==> config.mk <==
export PLATFORM = asap7
export DESIGN_NAME = tm1638_scan_ctrl
export DESIGN_NICKNAME = d
export VERILOG_FILES = /design/src/rtl/tm1638_scan_ctrl.sv
export SDC_FILE = /design/constraint.sdc
export NUM_CORES = 1
export LEC_CHECK = 0
export BUFFER_PORTS_ARGS = -buffer_cell BUFx4_ASAP7_75t_R
export CAP_MARGIN = 10
export CORE_MARGIN = 3
export CORE_UTILIZATION = 55
export CORNER = TC
export DETAILED_ROUTE_END_ITERATION = 10
export PLACE_DENSITY = 0.78
export SYNTH_ARGS = -nofsm -noshare
export SYNTH_HDL_FRONTEND = slang
export SYNTH_SLANG_ARGS = --single-unit
==> constraint.sdc <==
# times in ps, capacitances in fF
create_clock -name clk -period 470 [get_ports clk]
set_input_delay 0 -clock clk [delete_from_list [all_inputs] [get_ports clk]]
set_output_delay 0 -clock clk [all_outputs]
set_load 2 [all_outputs]
==> src/rtl/tm1638_scan_ctrl.sv <==
// TM1638 frame sequencer: per frame a key scan, mode set, full display data write and
// display control write, issued one byte at a time to a latch/busy byte serializer.
module tm1638_scan_ctrl #(
    parameter int NUM_DIGITS     = 8,
    parameter int REFRESH_DIV    = 500000,
    parameter int STEP_DIV       = 2,
    parameter int DEBOUNCE_SCANS = 3
) (
    input  logic                    clk,
    input  logic                    rst_n,
    input  logic [8*NUM_DIGITS-1:0] seg_data_i,
    input  logic [NUM_DIGITS-1:0]   led_i,
    input  logic [2:0]              brightness_i,
    input  logic                    disp_on_i,
    input  logic                    update_i,
    input  logic                    tm_busy_i,
    input  logic [7:0]              tm_in_i,
    output logic                    tm_cs_o,
    output logic                    tm_rw_o,
    output logic                    tm_latch_o,
    output logic [7:0]              tm_out_o,
    output logic [7:0]              keys_o,
    output logic [7:0]              key_press_o,
    output logic                    key_event_o,
    output logic                    frame_busy_o
);

    localparam int TICK_W = $clog2(REFRESH_DIV + 1);
    localparam int STEP_W = $clog2(STEP_DIV + 1);
    localparam int STAB_W = $clog2(DEBOUNCE_SCANS + 1);

    // Frame program: one entry per sequencer step.
    localparam logic [5:0] S_KEY_CS   = 6'd0;
    localparam logic [5:0] S_KEY_CMD  = 6'd1;
    localparam logic [5:0] S_RW_RD    = 6'd2;
    localparam logic [5:0] S_RD0      = 6'd3;
    localparam logic [5:0] S_RD3      = 6'd6;
    localparam logic [5:0] S_KEY_END  = 6'd7;
    localparam logic [5:0] S_RW_WR    = 6'd8;
    localparam logic [5:0] S_MODE_CS  = 6'd9;
    localparam logic [5:0] S_MODE_CMD = 6'd10;
    localparam logic [5:0] S_MODE_END = 6'd11;
    localparam logic [5:0] S_DATA_CS  = 6'd12;
    localparam logic [5:0] S_DATA_CMD = 6'd13;
    localparam logic [5:0] S_DATA0    = 6'd14;
    localparam logic [5:0] S_DATA_END = 6'd30;
    localparam logic [5:0] S_CTRL_CS  = 6'd31;
    localparam logic [5:0] S_CTRL_CMD = 6'd32;
    localparam logic [5:0] S_LAST     = 6'd33;

    typedef enum logic [1:0] {ST_IDLE, ST_STEP, ST_WAIT_HI, ST_WAIT_LO} state_e;
    typedef enum logic [2:0] {ACT_CS_LO, ACT_CS_HI, ACT_RW_RD, ACT_RW_WR, ACT_WRITE, ACT_READ} act_e;

    state_e              state_q, state_d;
    logic [5:0]          step_q, step_d;
    logic [TICK_W-1:0]   tick_q, tick_d;
    logic [STEP_W-1:0]   step_cnt_q, step_cnt_d;
    logic                pending_q, pending_d;
    logic                cs_q, cs_d, rw_q, rw_d, latch_q, latch_d;
    logic [7:0]          out_q, out_d;
    logic [63:0]         seg_snap_q, seg_snap_d;
    logic [7:0]          led_snap_q, led_snap_d;
    logic [2:0]          bright_snap_q, bright_snap_d;
    logic                disp_snap_q, disp_snap_d;
    logic [7:0]          raw_q, raw_d, prev_raw_q, prev_raw_d;
    logic [STAB_W-1:0]   stab_q, stab_d, stab_next;
    logic [7:0]          keys_q, keys_d, press_q, press_d;
    logic                event_q, event_d;

    logic [63:0] seg_pad;
    logic [7:0]  led_pad;
    logic        tick_fire, tick, step_en;
    act_e        act;
    logic [7:0]  act_byte, data_byte;
    logic [3:0]  data_off;
    logic [1:0]  rd_k;
    logic        unused_tm_in;

    assign unused_tm_in = ^{tm_in_i[7:5], tm_in_i[3:1]};

    assign tick_fire = (tick_q == TICK_W'(REFRESH_DIV - 1));
    assign tick      = tick_fire | update_i;
    assign step_en   = (step_cnt_q == STEP_W'(STEP_DIV - 1));
    assign data_off  = 4'(step_q - S_DATA0);
    assign rd_k      = 2'(step_q - S_RD0);

    // Grids beyond NUM_DIGITS read back as zero from the padded images.
    always_comb begin
        seg_pad = '0;
        led_pad = '0;
        seg_pad[8*NUM_DIGITS-1:0] = seg_data_i;
        led_pad[NUM_DIGITS-1:0]   = led_i;
    end

    always_comb begin
        data_byte = data_off[0] ? {7'b0, led_snap_q[data_off[3:1]]}
                                : seg_snap_q[8*data_off[3:1] +: 8];
        act      = ACT_WRITE;
        act_byte = data_byte;
        case (step_q) inside
            S_KEY_CS, S_MODE_CS, S_DATA_CS, S_CTRL_CS:    act = ACT_CS_LO;
            S_KEY_END, S_MODE_END, S_DATA_END, S_LAST:    act = ACT_CS_HI;
            S_RW_RD:                                       act = ACT_RW_RD;
            S_RW_WR:                                       act = ACT_RW_WR;
            [S_RD0:S_RD3]:                                 act = ACT_READ;
            S_KEY_CMD:  act_byte = 8'h42;
            S_MODE_CMD: act_byte = 8'h40;
            S_DATA_CMD: act_byte = 8'hC0;
            S_CTRL_CMD: act_byte = {4'b1000, disp_snap_q, bright_snap_q};
            default: ;
        endcase
    end

    always_comb begin
        // NOTE: every variable gets a default first so no path leaves it unassigned (no latches).
        state_d       = state_q;
        step_d        = step_q;
        tick_d        = tick_fire ? '0 : tick_q + TICK_W'(1);
        step_cnt_d    = step_en ? '0 : step_cnt_q + STEP_W'(1);
        pending_d     = pending_q;
        cs_d          = cs_q;
        rw_d          = rw_q;
        latch_d       = 1'b0;
        out_d         = out_q;
        seg_snap_d    = seg_snap_q;
        led_snap_d    = led_snap_q;
        bright_snap_d = bright_snap_q;
        disp_snap_d   = disp_snap_q;
        raw_d         = raw_q;
        prev_raw_d    = prev_raw_q;
        stab_d        = stab_q;
        keys_d        = keys_q;
        press_d       = press_q;
        event_d       = 1'b0;

        if (raw_q != prev_raw_q)                         stab_next = STAB_W'(1);
        else if (stab_q == STAB_W'(DEBOUNCE_SCANS))      stab_next = stab_q;
        else                                             stab_next = stab_q + STAB_W'(1);

        if (state_q == ST_IDLE) begin
            if (tick || pending_q) begin
                state_d       = ST_STEP;
                step_d        = '0;
                pending_d     = 1'b0;
                seg_snap_d    = seg_pad;
                led_snap_d    = led_pad;
                bright_snap_d = brightness_i;
                disp_snap_d   = disp_on_i;
            end
        end else if (tick) begin
            pending_d = 1'b1;
        end

        unique case (state_q)
            ST_STEP: begin
                if (step_en && !tm_busy_i) begin
                    step_d = step_q + 6'd1;
                    unique case (act)
                        ACT_CS_LO: cs_d = 1'b0;
                        ACT_CS_HI: begin
                            cs_d = 1'b1;
                            if (step_q == S_LAST) state_d = ST_IDLE;
                        end
                        ACT_RW_RD: rw_d = 1'b0;
                        ACT_RW_WR: begin
                            rw_d       = 1'b1;
                            prev_raw_d = raw_q;
                            stab_d     = stab_next;
                            if (stab_next == STAB_W'(DEBOUNCE_SCANS) && raw_q != keys_q) begin
                                keys_d  = raw_q;
                                press_d = raw_q & ~keys_q;
                                event_d = 1'b1;
                            end
                        end
                        ACT_WRITE: begin
                            out_d   = act_byte;
                            latch_d = 1'b1;
                            step_d  = step_q;
                            state_d = ST_WAIT_HI;
                        end
                        default: begin
                            latch_d = 1'b1;
                            step_d  = step_q;
                            state_d = ST_WAIT_HI;
                        end
                    endcase
                end
            end
            ST_WAIT_HI: if (tm_busy_i) state_d = ST_WAIT_LO;
            ST_WAIT_LO: begin
                if (!tm_busy_i) begin
                    if (act == ACT_READ) begin
                        raw_d[{1'b0, rd_k}] = tm_in_i[0];
                        raw_d[{1'b1, rd_k}] = tm_in_i[4];
                    end
                    step_d  = step_q + 6'd1;
                    state_d = ST_STEP;
                end
            end
            default: ;
        endcase
    end

    // NOTE: sequential state uses non-blocking assignments so all registers update together.
    always_ff @(posedge clk or negedge rst_n) begin
        if (!rst_n) begin
            state_q       <= ST_IDLE;
            step_q        <= '0;
            tick_q        <= '0;
            step_cnt_q    <= '0;
            pending_q     <= 1'b0;
            cs_q          <= 1'b1;
            rw_q          <= 1'b1;
            latch_q       <= 1'b0;
            out_q         <= 8'h00;
            seg_snap_q    <= '0;
            led_snap_q    <= '0;
            bright_snap_q <= '0;
            disp_snap_q   <= 1'b0;
            raw_q         <= '0;
            prev_raw_q    <= '0;
            stab_q        <= '0;
            keys_q        <= '0;
            press_q       <= '0;
            event_q       <= 1'b0;
        end else begin
            state_q       <= state_d;
            step_q        <= step_d;
            tick_q        <= tick_d;
            step_cnt_q    <= step_cnt_d;
            pending_q     <= pending_d;
            cs_q          <= cs_d;
            rw_q          <= rw_d;
            latch_q       <= latch_d;
            out_q         <= out_d;
            seg_snap_q    <= seg_snap_d;
            led_snap_q    <= led_snap_d;
            bright_snap_q <= bright_snap_d;
            disp_snap_q   <= disp_snap_d;
            raw_q         <= raw_d;
            prev_raw_q    <= prev_raw_d;
            stab_q        <= stab_d;
            keys_q        <= keys_d;
            press_q       <= press_d;
            event_q       <= event_d;
        end
    end

    assign tm_cs_o      = cs_q;
    assign tm_rw_o      = rw_q;
    assign tm_latch_o   = latch_q;
    assign tm_out_o     = out_q;
    assign keys_o       = keys_q;
    assign key_press_o  = press_q;
    assign key_event_o  = event_q;
    assign frame_busy_o = (state_q != ST_IDLE);

endmodule

After elaboration in Yosys (flattened, before gate mapping):

Cells that the tools add are included.

* flip-flop bits (word level): 152
* input bits: 88
* output and inout bits: 29
* logic and storage cells: 145

* add/subtract/negate cells: 6
* $lt $le $gt $ge: 7
* equality and inequality tests: 29
* shift operators: 1
* muxes and demuxes: 53
* bitwise logic cells: 4
* reduce and logical (&&, ||, !) cells: 26

Operators by type and width (count)
* two-way mux 8 bit: 10
* variable part select 64 x 7 -> 8 bit: 1
* equality test 6 x 4 -> 1 bit, second input constant: 6
* two-way mux 6 bit: 5
* adder 19 x 1 -> 19 bit, second input constant: 1
* equality test 19 bit, second input constant: 1
* two-way mux 19 bit: 1
* two-way mux 2 bit: 9
* bitwise mux 8 bit: 2
* inequality test 8 bit: 2
* AND reduction 3 bit: 5
* two-way mux 1 bit: 14
* equality test 6 x 5 -> 1 bit, second input constant: 2
* equality test 6 bit, second input constant: 2
* two-way mux 3 bit: 4
* case mux 6 bit (2 select lines): 1
* OR reduction 4 bit: 3
* bitwise AND 8 bit: 1
* equality test 2 bit, second input constant: 4
* < comparator 3 x 4 -> 1 bit, second input constant: 2
* NOT 8 bit: 1
* nonzero test 2 bit: 4
* adder 6 x 1 -> 6 bit, second input constant: 1
* equality test 3 x 2 -> 1 bit, second input constant: 2
* other kinds (32): 42

Depth between registers and ports, before layout:

Gate-level depths: netlist (run 1).

* depth after elaboration: 13
* gate-level depth with buffers: 9
* gate-level depth less buffers: 6

Worst setup path after synthesis (run 1):

No wires, ideal clock.

* path kind: register to register
* start: register tick_q[0]
* end: register tick_q[17]
* setup time: 18.8 ps
* arrival time: 359.4 ps
* required time: 451.2 ps
* path slack: 91.8 ps
* stages on the path, launching flop included: 7
* path buffers: 0
* period minus slack after synthesis: 378.2 ps
* cell sequence: DFFASRHQNx1 > OR5x1 > OR5x1 > OR4x1 > OR4x1 > XOR2x2 > AND2x2

* longest elaborated chain between the ends: 2
* elaborated cells between the ends (all ways): 3
* classes of those cells: 1 x add/sub; 1 x eq/ne; 1 x mux

Ends and longest elaborated chain
* from (decl): line 56 `logic [TICK_W-1:0] tick_q, tick_d;`
* from (signal assigned): line 229 `tick_q <= tick_d;`
* adder 19 x 1 -> 19 bit / equality test 19 bit (equally long branches): line 118, 81
* two-way mux 19 bit (*): line 118 `tick_d = tick_fire ? '0 : tick_q + TICK_W'(1);`
* named net tick_d[17]: line 56

Mark *: on every way through the listed nets, which the timed path passes. The rest lies on a longest branch.
A chain may end at the register's enable or synchronous reset.

Worst setup path in the final report (run 1):

* start: register tick_q[0]
* end: register seg_snap_q[5]

* longest elaborated chain between the ends: 4

Ends and longest elaborated chain
* equality test 19 bit: line 81 `assign tick_fire = (tick_q == TICK_W'(REFRESH_DIV - 1));`
* bitwise OR 1 bit: line 82 `assign tick = tick_fire | update_i;`
* logical OR 1 bit: line 141 `if (tick || pending_q) begin`
* AND reduction 2 bit (no source line)
* to (signal assigned): line 236 `seg_snap_q <= seg_snap_d;`
* to (decl): line 61 `logic [63:0] seg_snap_q, seg_snap_d;`

Every way passes these cells.

==> results of run 1 <==
-- synthesized netlist by cell type, types with 10 or more instances --
master	number
INVx1	97
NOR2x1	54
OR3x1	32
NAND2x1	70
OA21x2	32
OA211x2	40
AOI22x1	10
XNOR2x2	10
OR4x1	15
AND2x2	53
DFFASRHQNx1	152
AND3x1	21
BUFx2	44
XOR2x2	13
AO21x1	108
-- flip-flops by register name (all words and copies together), names as in the netlist --
name and cells:
led_snap_q 8, disp_snap_q 1, prev_raw_q 8, step_q 6
step_cnt_q 2, keys_o 8, bright_snap_q 3, tick_q 19
seg_snap_q 64, state_q 2, tm_rw_o 1, raw_q 8
tm_out_o 8, key_press_o 8, key_event_o 1, tm_latch_o 1
tm_cs_o 1, pending_q 1, stab_q 2
-- logic make-up (layout without fill, tap and decap cells) --
logic type,Yosys count,count (layout),synth area share [%]
xor+xnor,23,23,3.166
flops,152,152,49.45
buf+inv,143,543,6.519
other cells,1,152,0.03754
compound gates,225,225,20.17
simple gates,268,268,20.66
-- layer usage --
metal / up-vias / routed length (µm)
M7: - / 0
M3: 722 / 1529
M2: 5283 / 916
M5: 0 / 136
M6: 0 / 0
M1: 3662 / -
M4: 104 / 396
-- where the power goes --
part / internal, mW / switching (mW) / total (mW)
Clock: 0.211 / 0.152 / 0.363
Combinational: 0.482 / 0.407 / 0.889
Sequential: 0.529 / 0.102 / 0.631
Total: 1.22 / 0.661 / 1.88
-- how the worst min path moves through the flow --
stage	to	slack, ps	startpoint
floorplan	tm_cs_o	-27	rst_n
global placement	tick_q[10]	15	rst_n
detailed placement	tick_q[10]	15	rst_n
CTS	bright_snap_q[1]	-42	brightness_i[1]
global route	seg_snap_q[30]	-0.6	seg_data_i[30]
finish	step_q[3]	2	rst_n
-- critical path: cells and delay by family, from the launching register on --
kind	cells	cell delay [ps]
AND/OR/NAND/NOR	3	173
AO/OA/AOI/OAI	2	56
buffers and inverters	2	82
flip-flops	1	76
-- timing repair --
| action | in CTS | in global routing |
|---|---|---|
| setup buffers | 0 | 0 |
| endpoints found under the hold margin | 243 | 41 |
| hold buffers | 240 | 45 |
-- cells in the final DEF (no fill, tap or decap), drive strengths merged --
| cell type | Yosys | routed |
|---|---|---|
| BUF | 45 | 438 |
| DFFASRHQN | 152 | 152 |
| TIEHI | 1 | 152 |
| AO21 | 108 | 108 |
| INV | 98 | 104 |
| NAND2 | 70 | 70 |
| NOR2 | 54 | 54 |
| AND2 | 53 | 53 |
| OA211 | 40 | 40 |
| OR3 | 32 | 32 |
| OA21 | 32 | 32 |
| AND3 | 22 | 22 |
| OR4 | 15 | 15 |
| XOR2 | 13 | 13 |
| XNOR2 | 10 | 10 |
| AOI22 | 10 | 10 |
| AO22 | 8 | 8 |
| OAI21 | 8 | 8 |
| AND4 | 8 | 8 |
| AO32 | 7 | 7 |
| AO221 | 6 | 6 |
| OR2 | 6 | 6 |
| OR5 | 4 | 4 |
| AOI21 | 3 | 3 |
| AND5 | 3 | 3 |
| AO211 | 2 | 2 |
| NOR3 | 1 | 1 |
| AOI211 | 1 | 1 |
| CKINVDC | 0 | 1 |
-- through the flow --
| step | setup slack [ps] | utilization [%] | instances | total power [mW] | hold slack (ps) |
|---|---|---|---|---|---|
| 2_1_floorplan | 91.78 | - | 963 | 1.270 | -26.67 |
| 3_3_place_gp | 77.60 | 65.45 | 1153 | 1.388 | 15.26 |
| 3_5_place_dp | 74.87 | 65.45 | 1153 | 1.397 | 15.05 |
| 4_1_cts | 62.83 | 76.51 | 1424 | 1.856 | -41.53 |
| 5_1_grt | 41.67 | 78.09 | 1469 | 1.941 | -0.5516 |
| 6_report | 53.69 | 78.09 | 1469 | 1.883 | 2.098 |
-- cell type report --
type	count	area [µm²]
fillers	917	45.55
clock buffers	24	4.666
inverters	98	4.301
repair buffers	414	33.90
multi-input cells	516	51.26
tie cells	152	6.648
flip-flops and latches	152	57.62
clock inverters	7	0.8311
well taps	106	3.091
==> run summary, run 1 <==
M2 track demand over resource = 16.01%
Count of clock tree sinks = 152
M3 GRT Util = 16.08%
Top_reg_cell synth = DFFASRHQNx1
Synth cell types = 31
Worst skew pair latency = 86 ps
Seq/Total Area, Yosys = 49.45%
Critical path endpoint = seg_snap_q[5]
Vias after detailed routing = 9771
Share of cells above drive strength 1 = 44.24%
R2R Path End = seg_snap_q[5]
PostCTS Resize Cnt = 0
VDD IR max = 4.066 mV
ANT cells = 0
Rows = 53
Number of global-route vias before repair = 8891
RSZ-0062 raised after global routing = false
Critical Path Slowest Stage Cell = DFFASRHQNx1
WP data required = 536 ps
Synth Cell Area = 116.5 µm²
DRC = 0
Critical Path Max Stage Delay = 76 ps
Drt wl/cell = 2.027 µm
Fin nets = 1439
Final instance area = 162.3 µm²
Tot GR Track Use = 8.004%
Synthesized flop and latch total = 152
CTS Buffer Depth = 2
Starting Density = 56.06%
Cells after synthesis = 812
Startpoint Class = flip-flop
Clock Skew = 6.385 ps
Total CTS buffers = 17
First-pass GRT wire length = 4.463 mm
Register-to-Register Path Depth = 7
Top cell type's share of synthesized area = 49.45%
Gpl congestion = 0.5744
Critical Path Fanout Max = 34
Worst Setup SP = tick_q[0]
HPWL Detailed = 1.877 mm
CTS HTree Levels = 4
Share of synthesized registers carrying an async set or reset = 100.0%
Largest net degree at the start of global routing = 85
Fmax achieved = 2.402 GHz
WP data arrival = 482 ps
Vias/cell = 6.651
Leading area contributor after synthesis = DFFASRHQNx1
Worst-path clk slew = 17 ps
Power Density = 11600 nW/µm²
Slew HR = 32.47%
Mean Syn Cell Area = 0.1435 µm²
Yosys warnings = 1
DIE HEIGHT = 20.56 µm
Setup CP Type = flip-flop to flip-flop
Maximum capacitance violations = 0
Crit path cell chain = OR5x1 -> OR4x1 -> AOI21x1 -> BUFx3 -> AND2x2 -> BUFx2 -> AO21x1
Worst Hold Class = input pin to asynchronous set/reset pin
Slew Limit Fails = 0
Placed Area = 136.0 µm²
IO buf count = 110
Final hold vios = 0
Final ANT Viol Nets = 0
CTS root buffer = BUFx4
Period utilisation layout = 88.58%
CTS tree = done
Drt first-iter violations = 364
Core Region = 207.9 µm²
Fin Setup TNS = 0 ps
Period minus WS final = 416.3 ps
Synth top area cells = DFFASRHQNx1 49%, AO21x1 8.1%, NAND2x1 5.3%
DR pass1 iterations = 4
# IOs = 117
CP endpoint kind = flip-flop
Grt total ovfl = 0
R2R Path Start = tick_q[0]
DIE AREA = 422.5 µm²
Syn-to-layout area delta = 39.30%
Total routed wirelength = 2.978 mm
Slew @ Worst Pin = 216.1 ps
Most used routing layer = M3
Finish-stage setup viols = 0
Reg2Reg Setup Slack = 54 ps
Status = complete, no violations
M4 usage = 3.850%
Pleak = 123.4 nW
Die Wd = 20.56 µm
No activity file was read; power rests on OpenSTA's default activity.
==> run 2, diff against run 1 <==
- CORE_MARGIN: 3 -> unset
- clock period: 470 -> 540 ps (I/O delays scaled with it)
==> run summary, run 2 (synthesis gave the netlist of run 1 again) <==
Status = complete, no violations
Share of cells above drive strength 1 = 44.08%
Critical path endpoint = seg_snap_q[5]
Tot GR Track Use = 11.76%
Final hold vios = 0
Maximum capacitance violations = 0
Placed Area = 135.4 µm²
Vias after detailed routing = 9670
Overall power = 1.622 mW
Fin Setup TNS = 0 ps
Routed wl M4 = 276 µm
Startpoint Class = flip-flop
DR top layer = M5
M3 WL = 1.500 mm
Drt wl/cell = 1.875 µm
Clock Skew = 7.173 ps
CTS tree = done
Critical Path Fanout Max = 94
# IOs = 117
Total routed wirelength = 2.747 mm
Die Wd = 16.56 µm
CTS root buffer = BUFx4
Clock share of power = 18.8%
Starting Density = 56.06%
DR pass1 iterations = 4
Number of global-route vias before repair = 8948
Fin nets = 1434
CTS HTree Levels = 4
Count of clock tree sinks = 152
IO buf count = 110
Vias/cell = 6.601
Slew @ Worst Pin = 199.9 ps
Final instance area = 161.8 µm²
Register-to-Register Path Depth = 7
RSZ-0062 raised after global routing = false
ANT cells = 0
Gate power share = 47.2%
Sequential power share = 34.0%
WP data required = 605 ps
Total CTS buffers = 17
CP endpoint kind = flip-flop
Slew Limit Fails = 0
Reg2Reg Setup Slack = 91 ps
CTS Buffer Depth = 2
Grt total ovfl = 0
Filler Cells Inserted = 939
DRC = 0
Worst Hold Class = input pin to flip-flop
Fmax achieved = 2.229 GHz
Gpl congestion = 0.5921
Core Region = 207.9 µm²
Area occupied by registers = 57.62 µm²
Multi-input gate area = 51.26 µm²
Largest net degree at the start of global routing = 95
M2 Routed Length = 886 µm
Period utilisation layout = 83.09%
Worst-path clk slew = 17 ps
Syn-to-layout area delta = 38.85%
P_sw = 0.5830 mW
Total internal power = 1.039 mW
VDD IR max = 4.506 mV
WHS = 2.845 ps
Biggest register = seg_snap_q
Power Density = 10030 nW/µm²
Largest register FFs = 64
R2R Path End = seg_snap_q[5]
Slew HR = 37.55%
DIE HEIGHT = 16.56 µm
Registers with the most flip-flops = seg_snap_q (64), tick_q (19)
Rows = 53
Switching share of power = 35.94%
Worst Setup SP = tick_q[0]
Final ANT Viol Nets = 0
HPWL Detailed = 1.593 mm
Pleak = 122.3 nW
Period minus WS final = 448.7 ps
First-pass GRT wire length = 4.276 mm
Finish-stage setup viols = 0
Most common cell after layout, fill and taps aside = BUFx2
Drt first-iter violations = 276
Setup CP Type = flip-flop to flip-flop
Setup Buffers After CTS = 0
Most frequent cells in the layout = 288 x BUFx2, 152 x DFFASRHQNx1, 152 x TIEHIx1, 111 x BUFx4, 108 x AO21x1
Worst skew pair latency = 87 ps
R2R Path Start = tick_q[0]
WP data arrival = 514 ps
DIE AREA = 274.1 µm²
-- run 2: what timing repair did --
action	in CTS	in global routing
setup endpoints to repair	0	0
hold buffers	236	52
hold endpoints to repair	158	44
-- run 2: cell type report --
cell class	instances	share of cell area (%)
tie	152	4.109
multi-input combinational	516	31.68
tap	106	1.910
clock buffer	21	2.487
clock inverter	11	0.7840
sequential	152	35.61
timing repair buffer	409	20.75
inverter	98	2.658
-- run 2: per-layer routing --
layer	track usage, %	vias to the layer above
M1	-	3653
M2	25.64	5262
M3	25.54	665
M4	2.715	90
M5	3.423	0
M6	0	0
M7	0	-
-- run 2: stage by stage --
stage	util, %	setup slack [ps]	instances
floorplan	-	161.8	963
CTS	76.01	126.4	1413
global placement	65.14	137.9	1145
detailed placement	65.14	138.3	1145
finish	77.84	91.30	1465
global route	77.84	95.74	1465
-- run 2: worst min-delay path by stage --
stage,start,to,slack (ps),cells past startpoint
global placement,rst_n,seg_snap_q[10],29,1
CTS,brightness_i[2],bright_snap_q[2],-41,3
detailed placement,rst_n,seg_snap_q[10],30,1
global route,tm_in_i[4],raw_q[4],0.2,5
finish,tm_in_i[4],raw_q[4],3,5
floorplan,rst_n,tm_cs_o,-27,0
-- run 2: power by group through the flow --
stage | Clock (mW) | Combinational (mW) | Sequential (mW)
floorplan | 0 | 0.570 | 0.535
global placement | 0 | 0.645 | 0.552
detailed placement | 0 | 0.650 | 0.554
CTS | 0.304 | 0.739 | 0.548
global route | 0.315 | 0.797 | 0.557
finish | 0.305 | 0.766 | 0.551
-- run 2: critical path, stage by stage, from the launching register on --
cell	delay, ps
DFFASRHQNx1	76
OR5x1	68
OR4x1	68
AOI21x1	33
BUFx10	38
AND2x2	46
BUFx2	19
AO21x1	17
==> run 3, diff against run 2 <==
- clock period: 540 -> 420 ps (I/O delays scaled with it)
==> run summary, run 3 (synthesis gave the netlist of run 1 again) <==
Status = complete, no violations
Maximum capacitance violations = 0
Finish-stage setup viols = 0
Period utilisation layout = 93.39%
Pleak = 125.2 nW
CTS HTree Levels = 4
Gpl congestion = 0.5928
Final ANT Viol Nets = 0
HPWL Detailed = 1.680 mm
DR pass1 iterations = 4
Share of cells above drive strength 1 = 44.73%
Count of clock tree sinks = 152
Overall power = 2.125 mW
Critical Path Max Stage Delay = 73 ps
Number of global-route vias before repair = 9048
WP data required = 485 ps
Clock Skew = 7.054 ps
Fmax achieved = 2.550 GHz
Hold buffers post-CTS = 240
Setup CP Type = flip-flop to flip-flop
Starting Density = 56.06%
ANT cells = 0
Slew Limit Fails = 0
Worst skew pair latency = 86 ps
Most common cell after layout, fill and taps aside = BUFx2
Total routed wirelength = 2.828 mm
Startpoint Class = flip-flop
Die Wd = 16.56 µm
P_sw = 0.7490 mW
Worst Hold Class = input pin to asynchronous set/reset pin
Slew HR = 52.68%
Worst path top cell family by delay = simple AND/OR/NAND/NOR gates
Layout Utilization = 78.55%
WP buf/inv = 0
Most frequent cells in the layout = 291 x BUFx2, 152 x DFFASRHQNx1, 152 x TIEHIx1, 111 x BUFx4, 108 x AO21x1
Switching share of power = 35.25%
Sequential power share = 33.3%
DIE HEIGHT = 16.56 µm
CTS Buffer Depth = 2
Setup Buffers After CTS = 0
Total internal power = 1.375 mW
Registers with the most flip-flops = seg_snap_q (64), tick_q (19)
VDD IR max = 5.023 mV
Critical Path Fanout Max = 5
Largest register FFs = 64
WHS = 2.263 ps
Final hold vios = 0
Vias/cell = 6.660
Slew @ Worst Pin = 151.4 ps
WP data arrival = 457 ps
Tot GR Track Use = 12.05%
Drt first-iter violations = 334
Largest net degree at the start of global routing = 82
Fin nets = 1450
Placed cell count = 1158
Total CTS buffers = 17
DRC = 0
First-pass GRT wire length = 4.363 mm
Rows = 53
Crit path cell chain = OR5x1 -> OR5x1 -> OR4x1 -> OR4x1 -> XOR2x2 -> AND2x2
Worst-path clk slew = 18 ps
Power Density = 13010 nW/µm²
Finished Layout Cells = 1481
Biggest register = seg_snap_q
Syn-to-layout area delta = 40.13%
Critical Path Slowest Stage Cell = DFFASRHQNx1
Gate power share = 47.3%
CP endpoint kind = flip-flop
IO buf count = 110
# IOs = 117
Drt wl/cell = 1.910 µm
DIE AREA = 274.1 µm²
Vias after detailed routing = 9863
CTS root buffer = BUFx4
Clock share of power = 19.4%
RSZ-0062 raised after global routing = false
Grt total ovfl = 0
Period minus WS final = 392.2 ps
Core Region = 207.9 µm²
Fin Setup TNS = 0 ps
CTS tree = done
## run 3: stage by stage
step,instance area (µm²),setup slack (ps)
floorplan,123.1,41.78
global placement,136.5,35.97
detailed placement,136.5,32.59
CTS,159.6,28.28
global route,163.3,18.60
finish,163.3,27.77
## run 3: worst register-to-register path, stage delays in order, from the launching register on
cell	delay [ps]
DFFASRHQNx1	73
OR5x1	67
OR5x1	64
OR4x1	57
OR4x1	55
XOR2x2	39
AND2x2	19
## run 3: area by class of cell
type,instances,area [µm²]
Clock buffer,25,4.782
Clock inverter,7,0.6415
Fill cell,877,44.59
Inverter,98,4.301
Multi-Input combinational cell,516,51.26
Sequential cell,152,57.62
Tap cell,106,3.091
Tie cell,152,6.648
Timing Repair Buffer,425,34.93
## run 3: final timing paths
check	startpoint	end	slack, ps	cells past startpoint
max in group asynchronous	rst_n	seg_snap_q[17]	336	7
worst max register to register	tick_q[1]	tick_q[17]	28	6
worst min register to register	step_cnt_q[0]	step_cnt_q[0]	57	0
worst min-delay path	rst_n	seg_snap_q[3]	2	6
min in group clk	tm_busy_i	state_q[0]	6	5
worst max-delay path	tick_q[1]	tick_q[17]	28	6
## run 3: metal layers
| metal | vias to the layer above | GRT usage (%) | wire, µm |
|---|---|---|---|
| M3 | 769 | 25.95 | 1530 |
| M1 | 3685 | - | - |
| M4 | 94 | 3.362 | 314 |
| M7 | - | 0 | 0 |
| M2 | 5315 | 26.25 | 902 |
| M5 | 0 | 3.233 | 80 |
| M6 | 0 | 0 | 0 |
## run 3: power by group through the flow
stage / logic, mW / registers [mW] / clock network, mW
2_1_floorplan: 0.733 / 0.688 / 0
3_3_place_gp: 0.846 / 0.710 / 0
3_5_place_dp: 0.854 / 0.711 / 0
4_1_cts: 0.968 / 0.703 / 0.412
5_1_grt: 1.04 / 0.715 / 0.426
6_report: 1.00 / 0.708 / 0.413
